[src/rtl/noc_pkg.sv]
// Shared types and constants for the NoC local endpoint.
package noc_pkg;

    localparam int FLIT_W = 16;

    typedef struct packed {
        logic [7:0] payload;
        logic [7:0] dest;
    } flit_t;

    localparam int ERR_CREDIT_OVF = 0;
    localparam int ERR_EJ_OVF     = 1;

endpackage

[src/rtl/noc_sync_fifo.sv]
// Show-ahead synchronous FIFO; a push while full is taken only together with a pop.
// rdata reads as zero while the FIFO is empty.
module noc_sync_fifo #(
    parameter int WIDTH = 16,
    parameter int DEPTH = 4
) (
    input  logic             clk,
    input  logic             rst,
    input  logic             push,
    input  logic [WIDTH-1:0] wdata,
    input  logic             pop,
    output logic [WIDTH-1:0] rdata,
    output logic             full,
    output logic             empty
);

    localparam int AW = (DEPTH > 1) ? $clog2(DEPTH) : 1;

    logic [AW-1:0]    wptr_q, wptr_d, rptr_q, rptr_d;
    logic [AW:0]      cnt_q, cnt_d;
    logic [WIDTH-1:0] mem_q [DEPTH];
    logic             do_push, do_pop;

    assign empty   = (cnt_q == '0);
    assign full    = (cnt_q == (AW+1)'(DEPTH));
    assign do_pop  = pop && !empty;
    assign do_push = push && (!full || do_pop);
    assign rdata   = empty ? '0 : mem_q[rptr_q];

    // Pointers wrap naturally because DEPTH is a power of two.
    always_comb begin
        wptr_d = wptr_q;
        rptr_d = rptr_q;
        cnt_d  = cnt_q;
        if (do_push) wptr_d = wptr_q + 1'b1;
        if (do_pop)  rptr_d = rptr_q + 1'b1;
        case ({do_push, do_pop})
            2'b10:   cnt_d = cnt_q + 1'b1;
            2'b01:   cnt_d = cnt_q - 1'b1;
            default: cnt_d = cnt_q;
        endcase
    end

    always_ff @(posedge clk) begin
        if (rst) begin
            wptr_q <= '0;
            rptr_q <= '0;
            cnt_q  <= '0;
        end else begin
            wptr_q <= wptr_d;
            rptr_q <= rptr_d;
            cnt_q  <= cnt_d;
        end
    end

    always_ff @(posedge clk) begin
        if (do_push) mem_q[wptr_q] <= wdata;
    end

endmodule

[src/rtl/noc_local_endpoint.sv]
// Router L-port endpoint: credit-controlled flit injection and credit-returning ejection.
// Optional flit counters are built when NOC_EP_STATS_EN is defined.
module noc_local_endpoint
    import noc_pkg::*;
#(
    parameter int CREDITS   = 4,
    parameter int INJ_DEPTH = 4,
    parameter int EJ_DEPTH  = 4
) (
    input  logic              clk,
    input  logic              rst,
    input  logic              inj_valid,
    output logic              inj_ready,
    input  logic [7:0]        inj_dest,
    input  logic [7:0]        inj_payload,
    output logic [FLIT_W-1:0] net_tx_data,
    output logic              net_tx_enable,
    input  logic              net_tx_credit,
    input  logic [FLIT_W-1:0] net_rx_data,
    input  logic              net_rx_enable,
    output logic              net_rx_credit,
    output logic              ej_valid,
    input  logic              ej_ready,
    output logic [FLIT_W-1:0] ej_data,
`ifdef NOC_EP_STATS_EN
    output logic [15:0]       tx_count,
    output logic [15:0]       rx_count,
`endif
    output logic [1:0]        err
);

    localparam int CW = $clog2(CREDITS + 1);

    logic [CW-1:0]     ccnt_q, ccnt_d;
    logic [FLIT_W-1:0] tx_data_q, tx_data_d;
    logic              tx_en_q, tx_en_d;
    logic              rx_credit_q, rx_credit_d;
    logic [1:0]        err_q, err_d;

    flit_t             inj_word;
    logic [FLIT_W-1:0] inj_head, send_word;
    logic              inj_full, inj_empty, inj_accept, inj_push, inj_pop, fire;
    logic              ej_full, ej_empty, ej_pop;

    // Handshake: a word moves when valid && ready are both high at a rising edge.
    assign inj_word.payload = inj_payload;
    assign inj_word.dest    = inj_dest;
    assign inj_ready  = !inj_full && !rst;
    assign inj_accept = inj_valid && inj_ready;

    // An arriving word bypasses an empty FIFO so it can leave in the same cycle.
    assign fire      = (!inj_empty || inj_accept) && (ccnt_q != '0);
    assign send_word = inj_empty ? inj_word : inj_head;
    assign inj_push  = inj_accept && !(inj_empty && fire);
    assign inj_pop   = fire && !inj_empty;

    assign ej_valid = !ej_empty;
    assign ej_pop   = ej_valid && ej_ready;

    noc_sync_fifo #(.WIDTH(FLIT_W), .DEPTH(INJ_DEPTH)) u_inj_fifo (
        .clk   (clk),
        .rst   (rst),
        .push  (inj_push),
        .wdata (inj_word),
        .pop   (inj_pop),
        .rdata (inj_head),
        .full  (inj_full),
        .empty (inj_empty)
    );

    noc_sync_fifo #(.WIDTH(FLIT_W), .DEPTH(EJ_DEPTH)) u_ej_fifo (
        .clk   (clk),
        .rst   (rst),
        .push  (net_rx_enable),
        .wdata (net_rx_data),
        .pop   (ej_pop),
        .rdata (ej_data),
        .full  (ej_full),
        .empty (ej_empty)
    );

    always_comb begin
        ccnt_d      = ccnt_q;
        err_d       = err_q;
        tx_en_d     = fire;
        tx_data_d   = fire ? send_word : tx_data_q;
        rx_credit_d = ej_pop;
        if (fire && !net_tx_credit) begin
            ccnt_d = ccnt_q - 1'b1;
        end else if (!fire && net_tx_credit) begin
            if (ccnt_q == CW'(CREDITS)) err_d[ERR_CREDIT_OVF] = 1'b1;
            else                        ccnt_d = ccnt_q + 1'b1;
        end
        if (net_rx_enable && ej_full && !ej_pop) err_d[ERR_EJ_OVF] = 1'b1;
    end

    always_ff @(posedge clk) begin
        if (rst) begin
            ccnt_q      <= CW'(CREDITS);
            tx_data_q   <= '0;
            tx_en_q     <= 1'b0;
            rx_credit_q <= 1'b0;
            err_q       <= '0;
        end else begin
            ccnt_q      <= ccnt_d;
            tx_data_q   <= tx_data_d;
            tx_en_q     <= tx_en_d;
            rx_credit_q <= rx_credit_d;
            err_q       <= err_d;
        end
    end

    assign net_tx_data   = tx_data_q;
    assign net_tx_enable = tx_en_q;
    assign net_rx_credit = rx_credit_q;
    assign err           = err_q;

`ifdef NOC_EP_STATS_EN
    logic [15:0] tx_count_q, tx_count_d, rx_count_q, rx_count_d;

    always_comb begin
        tx_count_d = tx_count_q + {15'd0, tx_en_q};
        rx_count_d = rx_count_q + {15'd0, net_rx_enable && (!ej_full || ej_pop)};
    end

    always_ff @(posedge clk) begin
        if (rst) begin
            tx_count_q <= '0;
            rx_count_q <= '0;
        end else begin
            tx_count_q <= tx_count_d;
            rx_count_q <= rx_count_d;
        end
    end

    assign tx_count = tx_count_q;
    assign rx_count = rx_count_q;
`endif

endmodule

[config.mk]
export PLATFORM = ihp-sg13g2
export DESIGN_NAME = noc_local_endpoint
export DESIGN_NICKNAME = d
export VERILOG_FILES = /design/src/rtl/noc_pkg.sv /design/src/rtl/noc_sync_fifo.sv /design/src/rtl/noc_local_endpoint.sv
export SDC_FILE = /design/constraint.sdc
export NUM_CORES = 1
export LEC_CHECK = 0
export ABC_AREA = 1
export BUFFER_PORTS_ARGS = -buffer_cell sg13g2_buf_2
export CORE_ASPECT_RATIO = 0.9
export CORE_MARGIN = 20
export CORE_UTILIZATION = 55
export DETAILED_ROUTE_END_ITERATION = 12
export PLACE_DENSITY = 0.89
export SYNTH_ARGS = -nofsm -noshare
export SYNTH_HDL_FRONTEND = slang
export SYNTH_SLANG_ARGS = --single-unit
[constraint.sdc]
create_clock -name clk -period 1.3 [get_ports clk]
set_input_delay 0.13 -clock clk [delete_from_list [all_inputs] [get_ports clk]]
set_output_delay 0.13 -clock clk [all_outputs]
set_load 0.005 [all_outputs]
==> results of run 1 <==
per-stage QoR:
step                      hold WS (ns)  setup slack (ns)
after floorplan                 0.2350            0.2081
after global placement          0.2749           0.07428
after detailed placement        0.2793        -0.0008248
after CTS                     0.003669          0.003515
after global routing         0.0008537           -0.1057
final                          0.02022          -0.03165
kinds of logic after synthesis:
group | synth area share
XOR/XNOR | 0.0009838
other | 0.0004919
AO/OA/AOI/OAI | 0.1594
flip-flops | 0.5611
buffers and inverters | 0.07784
AND/OR/NAND/NOR | 0.2002
tightest hold or removal path: stages:
cell and delay, ns:
buf_2 0.06, inv_1 0.08, o21ai_1 0.08
how the worst max path moves through the flow:
stage	to	depth (start not counted)
2_1_floorplan	u_inj_fifo.mem_q[3][0]	9
3_3_place_gp	ccnt_q[2]	12
3_5_place_dp	net_tx_data[1]	11
4_1_cts	net_tx_data[1]	11
5_1_grt	ej_data[13]	6
6_report	u_inj_fifo.mem_q[0][13]	9
cell usage after synthesis:
cell type / count
nor2_2: 6
tiehi: 1
nand2_2: 22
buf_8: 3
inv_4: 2
nor3_1: 29
o21ai_1: 168
inv_8: 1
xnor2_1: 1
buf_1: 33
dfrbpq_1: 169
and2_1: 1
a22oi_1: 1
nand4_1: 2
nand3_1: 42
nand2b_1: 67
nand2_1: 115
inv_2: 2
nor2b_1: 5
buf_4: 13
inv_1: 91
a21oi_1: 90
buf_2: 11
nor2_1: 67
registers in the layout (all words and copies together), names as in the netlist, named ones only:
register and count:
u_ej_fifo.mem_q 64, u_ej_fifo.cnt_q 3, u_inj_fifo.wptr_q 2, net_rx_credit 1, err 2, u_inj_fifo.mem_q 64, u_ej_fifo.wptr_q 2, net_tx_data 16
u_inj_fifo.cnt_q 3, net_tx_enable 1, u_ej_fifo.rptr_q 2, u_inj_fifo.rptr_q 2, ccnt_q 3
power by group through the flow:
stage	combinational (W)	clock, W	sequential (W)
after global routing	0.00490	0.00564	0.00990
after floorplan	0.00266	0	0.00958
after detailed placement	0.00381	0	0.00979
after global placement	0.00364	0	0.00974
after CTS	0.00399	0.00539	0.00975
final	0.00449	0.00542	0.00980
cell type report:
cell class                 instances  area share
timing repair buffer             215      0.1222
multi-input combinational        616      0.2797
clock buffer                      49     0.07738
sequential                       169      0.4263
tie                              169     0.06310
inverter                          96     0.02884
clock inverter                     9    0.002520
per-layer routing:
metal	vias to the layer above	global-route usage
Metal1	3802	-
Metal2	3610	0.2439
Metal3	408	0.1414
Metal4	2	0.001695
Metal5	-	0
what timing repair did:
action / CTS / global route
setup endpoints to repair: 60 / 119
cloned: 0 / 0
pin swaps: 7 / 21
endpoints found under the hold margin: 30 / 2
setup buffers: 7 / 19
resized for setup: 34 / 73
hold buffers: 15 / 1
==> flow_summary.json, run 1 <==
{
  "fanout_violations": 1,
  "hp-class": "input port to register",
  "startpoint_type": "register",
  "area.sequential_sq_mm": 0.008286,
  "p_int_w": 0.01473,
  "ant_nets": 0,
  "clkLatencyLatePin_ns": 0.37,
  "antenna_found_initial": 0,
  "critPathRequiredTime_ns": 1.54,
  "synth_top_area_cell": "dfrbpq_1",
  "layout_commonest_cell": "tiehi",
  "r2r-end": "u_inj_fifo.mem_q[0][13]",
  "cts_buffers": 49,
  "slew_viol_final": 0,
  "violations": "fanout limit, setup timing",
  "status": "finished, violations left",
  "dieWidth_um": 212.7,
  "worst_slew_pin_slew_ns": 0.2320,
  "n_tap_cell": 0,
  "swShare": 0.2527,
  "holdPathEnd": "u_ej_fifo.mem_q[1][6]",
  "worst_slack_ns": -0.03165,
  "grt_max_degree": 17,
  "p_leak_nw": 585.9,
  "synth.distinct_cells": 24,
  "relSlewSlack": 0.9075,
  "crit_buf_inv": 3,
  "grt_pass1_wl_mm": 46.23,
  "setup_tns_ns": -0.1239,
  "dr.pass1.iters": 5,
  "ios": 76,
  "reg2reg_slack_ns": -0.03,
  "metal3_length_mm": 13.23,
  "p_per_area_mw_per_mm2": 1014,
  "first_global_vias": 7176,
  "drtIter0Drc": 620,
  "diodes": 0,
  "finalInstanceArea_sq_mm": 0.01944,
  "area_delta_synth_final_pct": 31.74,
  "wl_mm": 33.48,
  "wl_metal2_mm": 17.73,
  "cts.clk_slew.worst_paths_ns": 0.03,
  "portBuffers": 75,
  "grt.total_usage": 0.09392,
  "drv_cap": 0,
  "crit_type": "register to register",
  "wl_per_cell_um": 25.31,
  "p_seq_frac": 0.497,
  "fin_cells": 1323,
  "syn-cell-area_sq_mm": 0.01475,
  "globalRouteOverflowTotal": 0,
  "clkSinkCount": 169,
  "coreArea_sq_mm": 0.02605,
  "fin_util": 0.7460,
  "seq_area_frac_synth": 0.5611,
  "crit_family": "buffers and inverters",
  "start_util": 0.5663,
  "fp.dieArea_sq_mm": 0.04155,
  "htree_levels": 5,
  "rr_startpoint": "u_inj_fifo.cnt_q[0]",
  "root_buffer": "buf_8",
  "placed_cell_area_sq_mm": 0.01689,
  "fill_cells": 993,
  "vias": 7822,
  "drive_gt1_frac": 0.1905,
  "slowest_stage": "o21ai_1",
  "gp_congestion": 0.5054,
  "max_freq_ghz": 0.7509,
  "power_frac_comb": 0.228,
  "setup_viol": 9,
  "multi_input_area_sq_mm": 0.005436,
  "crit_path_frequent_cell": "o21ai_1",
  "clockBufferDepth": 3,
  "crit_chain": "nor2_2 -> nand2_2 -> o21ai_1 -> inv_1 -> nand3_1 -> buf_4 -> buf_1 -> nand2_1 -> o21ai_1",
  "switchingPower_w": 0.004982,
  "hold_path_depth": 3,
  "final_cell_mix": "tiehi (169), o21ai_1 (168), dfrbpq_1 (165)",
  "nets": 1354,
  "drc": 0,
  "syn_avg_cell_area_sq_um": 15.66,
  "pwr-share-clk": 0.275,
  "hpwl_mm": 20.76,
  "wl_metal4_mm": 2.491,
  "critPathArrivalTime_ns": 1.57,
  "fin_skew_ns": 0.007091,
  "slowest_delay_ns": 0.21,
  "synth_seq_cells": 169,
  "rsz0062_at_grt": "yes",
  "finalHoldViolations": 0,
  "routed.top_layer": "Metal5",
  "peakVddDrop_mv": 17.92,
  "crit_path_end_kind": "register",
  "reg2reg_depth": 9,
  "synth.area.top_cells": "dfrbpq_1 (56%), o21ai_1 (10%), nand2_1 (5.7%), a21oi_1 (5.5%), nand2b_1 (4.1%)",
  "hp-start": "net_rx_data[6]",
  "via_per_inst": 5.912,
  "startpoint": "u_inj_fifo.cnt_q[0]",
  "rows": 40,
  "fin_crit_sh": 1.024,
  "critPathMaxFanout": 4,
  "syn-instance-count": 942,
  "synthDominantCellAreaShare": 0.5611,
  "post-route-min-period_ns": 1.332,
  "ys_warn_count": 1,
  "cts_tree": "done",
  "total_power_w": 0.01971,
  "fp.dieH_um": 195.4,
  "place_inst": 1223
}
Power figures use the tool's default switching activity.
==> run 2: changes to the inputs <==
Settings changed: PLACE_DENSITY 0.89 to 0.83.
==> flow_summary.json, run 2 (same netlist as run 1, synthesis figures left out) <==
{
  "finalHoldViolations": 0,
  "grt_max_degree": 17,
  "clockBufferDepth": 3,
  "reg2reg_slack_ns": 0.07,
  "hp-start": "inj_payload[6]",
  "cp-endpoint": "ej_data[2]",
  "root_buffer": "buf_8",
  "critPathMaxFanout": 7,
  "dr.pass1.iters": 5,
  "gp_congestion": 0.5138,
  "finalInstanceArea_sq_mm": 0.01940,
  "drc": 0,
  "ant_nets": 0,
  "fin_skew_ns": 0.01161,
  "fp.dieH_um": 195.4,
  "pwr-share-clk": 0.277,
  "clkLatencyLatePin_ns": 0.37,
  "power_frac_comb": 0.223,
  "worst_slew_pin_slew_ns": 0.2064,
  "p_per_area_mw_per_mm2": 1004,
  "cts.clk_slew.worst_paths_ns": 0.03,
  "portBuffers": 75,
  "ios": 76,
  "final_cell_mix": "tiehi (169), o21ai_1 (168), dfrbpq_1 (165)",
  "wl_mm": 29.77,
  "antenna_found_initial": 0,
  "rsz0062_at_grt": "yes",
  "startpoint_type": "register",
  "hp-class": "input port to register",
  "slew_viol_final": 0,
  "p_int_w": 0.01472,
  "fin_cells": 1327,
  "relSlewSlack": 0.9177,
  "first_global_vias": 7230,
  "globalRouteOverflowTotal": 0,
  "htree_levels": 5,
  "coreArea_sq_mm": 0.02605,
  "via_per_inst": 5.460,
  "fin_util": 0.7446,
  "fanout_violations": 1,
  "start_util": 0.5663,
  "p_leak_nw": 565.1,
  "reg2reg_depth": 11,
  "hpwl_mm": 20.82,
  "placed_cell_area_sq_mm": 0.01697,
  "n_tap_cell": 0,
  "setup_viol": 0,
  "area_delta_synth_final_pct": 31.48,
  "place_inst": 1230,
  "dieWidth_um": 212.7,
  "total_power_w": 0.01948,
  "drive_gt1_frac": 0.1763,
  "drtIter0Drc": 397,
  "grt_pass1_wl_mm": 46.35,
  "grt.total_usage": 0.09436,
  "max_freq_ghz": 0.7741,
  "cts_tree": "done",
  "fp.dieArea_sq_mm": 0.04155,
  "fin_crit_sh": 0.9937,
  "cts_buffers": 49,
  "violations": "fanout limit",
  "swShare": 0.2442,
  "diodes": 0,
  "nets": 1358,
  "clkSinkCount": 169,
  "rows": 40,
  "rr_startpoint": "u_inj_fifo.cnt_q[1]",
  "vias": 7246,
  "r2r-end": "u_inj_fifo.mem_q[2][6]",
  "peakVddDrop_mv": 12.54,
  "critPathRequiredTime_ns": 1.17,
  "crit_path_end_kind": "output port",
  "p_seq_frac": 0.500,
  "critPathArrivalTime_ns": 1.16,
  "crit_type": "register to output port",
  "drv_cap": 0,
  "switchingPower_w": 0.004756,
  "status": "finished, violations left",
  "post-route-min-period_ns": 1.292,
  "layout_commonest_cell": "tiehi",
  "fill_cells": 1114,
  "wl_per_cell_um": 22.44
}
[run 2: changes by cell type in the layout (fill, tap and decap cells not counted), moves of 2 or more]
cell / delta
a21oi_1: +9
nand2_1: +4
a21oi_2: -9
dlygate4sd3_1: +2
buf_8: -5
nand2_2: -4
buf_16: +2
buf_4: -4
buf_2: +2
buf_1: +7
[run 2: layout make-up]
type | count | area (sq um) | area share
inverters | 96 | 567.9 | 0.02927
flip-flops and latches | 169 | 8286 | 0.4271
multi-input cells | 616 | 5374 | 0.2770
tie cells | 169 | 1227 | 0.06322
clock inverters | 9 | 48.99 | 0.002525
clock buffers | 49 | 1504 | 0.07753
repair buffers | 219 | 2391 | 0.1233
[run 2: how the worst min path moves through the flow]
stage,end,cells past startpoint
floorplan,u_ej_fifo.cnt_q[2],3
global placement,u_ej_fifo.mem_q[0][14],2
detailed placement,u_ej_fifo.mem_q[0][6],2
CTS,u_inj_fifo.mem_q[0][5],3
global route,u_inj_fifo.mem_q[0][0],3
finish,u_inj_fifo.mem_q[3][14],3
[run 2: worst max-delay path, stage by stage (launching register included)]
cell and delay, ns:
dfrbpq_2 0.24, inv_8 0.06, buf_16 0.08, buf_16 0.07, nand2b_1 0.05, nand3_1 0.10, a21oi_1 0.10, buf_2 0.10
[run 2: metal layers]
layer,GRT usage,wire [um],vias up,part of all wire
Metal5,0,34,-,0.0011
Metal4,0.002331,1103,4,0.037
Metal3,0.1443,12470,191,0.42
Metal2,0.2416,16160,3249,0.54
Metal1,-,-,3802,-
[run 2: timing repair]
| action | in CTS | in global routing |
|---|---|---|
| pin swaps | 3 | 22 |
| hold endpoints to repair | 42 | 0 |
| setup buffers | 4 | 17 |
| gates cloned | 0 | 0 |
| setup endpoints to repair | 19 | 113 |
| resized for setup | 25 | 55 |
| hold buffers | 18 | 0 |
[run 2: through the flow]
| stage | setup slack, ns | hold WS, ns | setup TNS (ns) |
|---|---|---|---|
| after floorplan | 0.2081 | 0.2350 | 0 |
| after global placement | 0.07764 | 0.2751 | 0 |
| after detailed placement | 0.02564 | 0.2787 | 0 |
| after CTS | 0.004147 | 0.0001785 | 0 |
| after global routing | -0.08824 | 0.01096 | -0.5240 |
| final | 0.008151 | 0.009169 | 0 |
[run 2: power groups by stage]
stage               clock, W  combinational, W  sequential, W
floorplan                  0           0.00266        0.00958
global placement           0           0.00374        0.00973
detailed placement         0           0.00389        0.00978
CTS                  0.00540           0.00408        0.00974
global route         0.00565           0.00483        0.00985
finish               0.00539           0.00434        0.00975
==> run 3: changes to the inputs <==
--- a/constraint.sdc
+++ b/constraint.sdc
@@ -3,2 +3,2 @@
 set_output_delay 0.13 -clock clk [all_outputs]
-set_load 0.005 [all_outputs]
+set_load 0.02 [all_outputs]
==> flow_summary.json, run 3 (same netlist as run 1, synthesis figures left out) <==
{
  "antenna_found_initial": 0,
  "fp.dieArea_sq_mm": 0.04155,
  "drive_gt1_frac": 0.1849,
  "post-route-min-period_ns": 1.356,
  "drv_cap": 0,
  "crit_path_frequent_cell": "a21oi_1",
  "wl_mm": 30.27,
  "startpoint_type": "register",
  "root_buffer": "buf_8",
  "drtIter0Drc": 397,
  "first_global_vias": 7363,
  "n_tap_cell": 0,
  "ios": 76,
  "portBuffers": 75,
  "fill_cells": 1055,
  "start_util": 0.5663,
  "via_per_inst": 5.530,
  "nets": 1367,
  "dieWidth_um": 212.7,
  "slowest_delay_ns": 0.21,
  "crit_type": "register to output port",
  "grt_max_degree": 17,
  "diodes": 0,
  "critPathRequiredTime_ns": 1.17,
  "ant_nets": 0,
  "status": "finished, violations left",
  "crit_buf_inv": 5,
  "setup_viol": 5,
  "hp-class": "input port to register",
  "crit_family": "buffers and inverters",
  "critPathArrivalTime_ns": 1.23,
  "finalHoldViolations": 0,
  "gp_congestion": 0.5139,
  "cts.clk_slew.worst_paths_ns": 0.03,
  "fp.dieH_um": 195.4,
  "hpwl_mm": 20.46,
  "p_per_area_mw_per_mm2": 1011,
  "max_freq_ghz": 0.7372,
  "coreArea_sq_mm": 0.02605,
  "vias": 7388,
  "area_delta_synth_final_pct": 32.65,
  "relSlewSlack": 0.9209,
  "slowest_stage": "dfrbpq_2",
  "metal3_length_mm": 12.83,
  "cts_buffers": 49,
  "layout_commonest_cell": "tiehi",
  "htree_levels": 5,
  "peakVddDrop_mv": 15.26,
  "clkSinkCount": 169,
  "dr.pass1.iters": 5,
  "critPathMaxFanout": 7,
  "cts_tree": "done",
  "grt_pass1_wl_mm": 45.80,
  "crit_chain": "inv_4 -> buf_16 -> buf_1 -> buf_8 -> a21oi_1 -> o21ai_1 -> a21oi_1 -> buf_2",
  "grt.total_usage": 0.09322,
  "violations": "fanout limit, setup timing",
  "routed.top_layer": "Metal4",
  "wl_metal2_mm": 16.48,
  "clkLatencyLatePin_ns": 0.37,
  "globalRouteOverflowTotal": 0,
  "wl_per_cell_um": 22.66,
  "worst_slew_pin_slew_ns": 0.1984,
  "whs_ns": 0.01849,
  "setup_tns_ns": -0.1419,
  "final_cell_mix": "tiehi (169), o21ai_1 (168), dfrbpq_1 (164)",
  "fanout_violations": 1,
  "fin_crit_sh": 1.043,
  "slew_viol_final": 0,
  "rsz0062_at_grt": "yes",
  "wl_metal4_um": 954,
  "clockBufferDepth": 3,
  "rows": 40,
  "fin_skew_ns": 0.008593,
  "drc": 0,
  "crit_path_end_kind": "output port",
  "worst_slack_ns": -0.05649,
  "p_leak_nw": 566.6
}
-- run 3: changes by cell type in the layout (fill, tap and decap cells not counted), moves of 3 or more --
cell,previous run,this run
a21oi_1,82,73
a21oi_2,8,17
buf_1,67,76
buf_2,104,99
buf_8,45,48
-- run 3: power breakdown --
part	internal, W	switching (W)
registers	0.00917	0.000565
clock network	0.00367	0.00171
logic	0.00194	0.00274
total	0.0148	0.00501
-- run 3: what timing repair did --
action / in CTS / in global routing
pin swaps: 9 / 17
setup buffers: 8 / 23
setup endpoints to repair: 19 / 106
gates resized for setup: 39 / 48
hold buffers: 18 / 0
hold endpoints to repair: 41 / 0
-- run 3: metal layers --
metal | vias up | GRT usage
Metal5 | - | 0
Metal3 | 199 | 0.1493
Metal4 | 0 | 0.001801
Metal2 | 3368 | 0.2305
Metal1 | 3821 | -
-- run 3: layout make-up --
class | count | area [sq um] | area share
clock buffer | 49 | 1504 | 0.07685
inverter | 96 | 562.5 | 0.02874
multi-input combinational | 616 | 5430 | 0.2775
clock inverter | 9 | 48.99 | 0.002503
sequential | 169 | 8288 | 0.4235
tie | 169 | 1227 | 0.06267
timing repair buffer | 228 | 2511 | 0.1283
-- run 3: per-stage QoR --
stage | power (W) | cell area, sq um | setup WS [ns] | cells | utilization
3_3_place_gp | 0.01369 | 16980 | 0.07248 | 1229 | 0.6519
3_5_place_dp | 0.01387 | 16980 | 0.003350 | 1229 | 0.6519
2_1_floorplan | 0.01247 | 15970 | 0.2081 | 1110 | -
6_report | 0.01980 | 19570 | -0.05649 | 1336 | 0.7512
5_1_grt | 0.02064 | 19570 | -0.1231 | 1336 | 0.7512
4_1_cts | 0.01947 | 19100 | -0.01057 | 1313 | 0.7332
-- run 3: tightest hold or removal path, cell delays in order --
cell	delay [ns]
buf_2	0.06
inv_1	0.09
o21ai_1	0.08
-- run 3: path summary, 6_finish.rpt --
check	startpoint	end	slack, ns	cells past startpoint
worst max register to register	u_inj_fifo.cnt_q[0]	u_inj_fifo.mem_q[3][5]	0.03	9
worst min register to register	u_ej_fifo.mem_q[2][7]	u_ej_fifo.mem_q[2][7]	0.29	2
worst max-delay path	register	ej_data[0]	-0.06	8
worst min-delay path	inj_dest[7]	u_inj_fifo.mem_q[0][7]	0.02	3
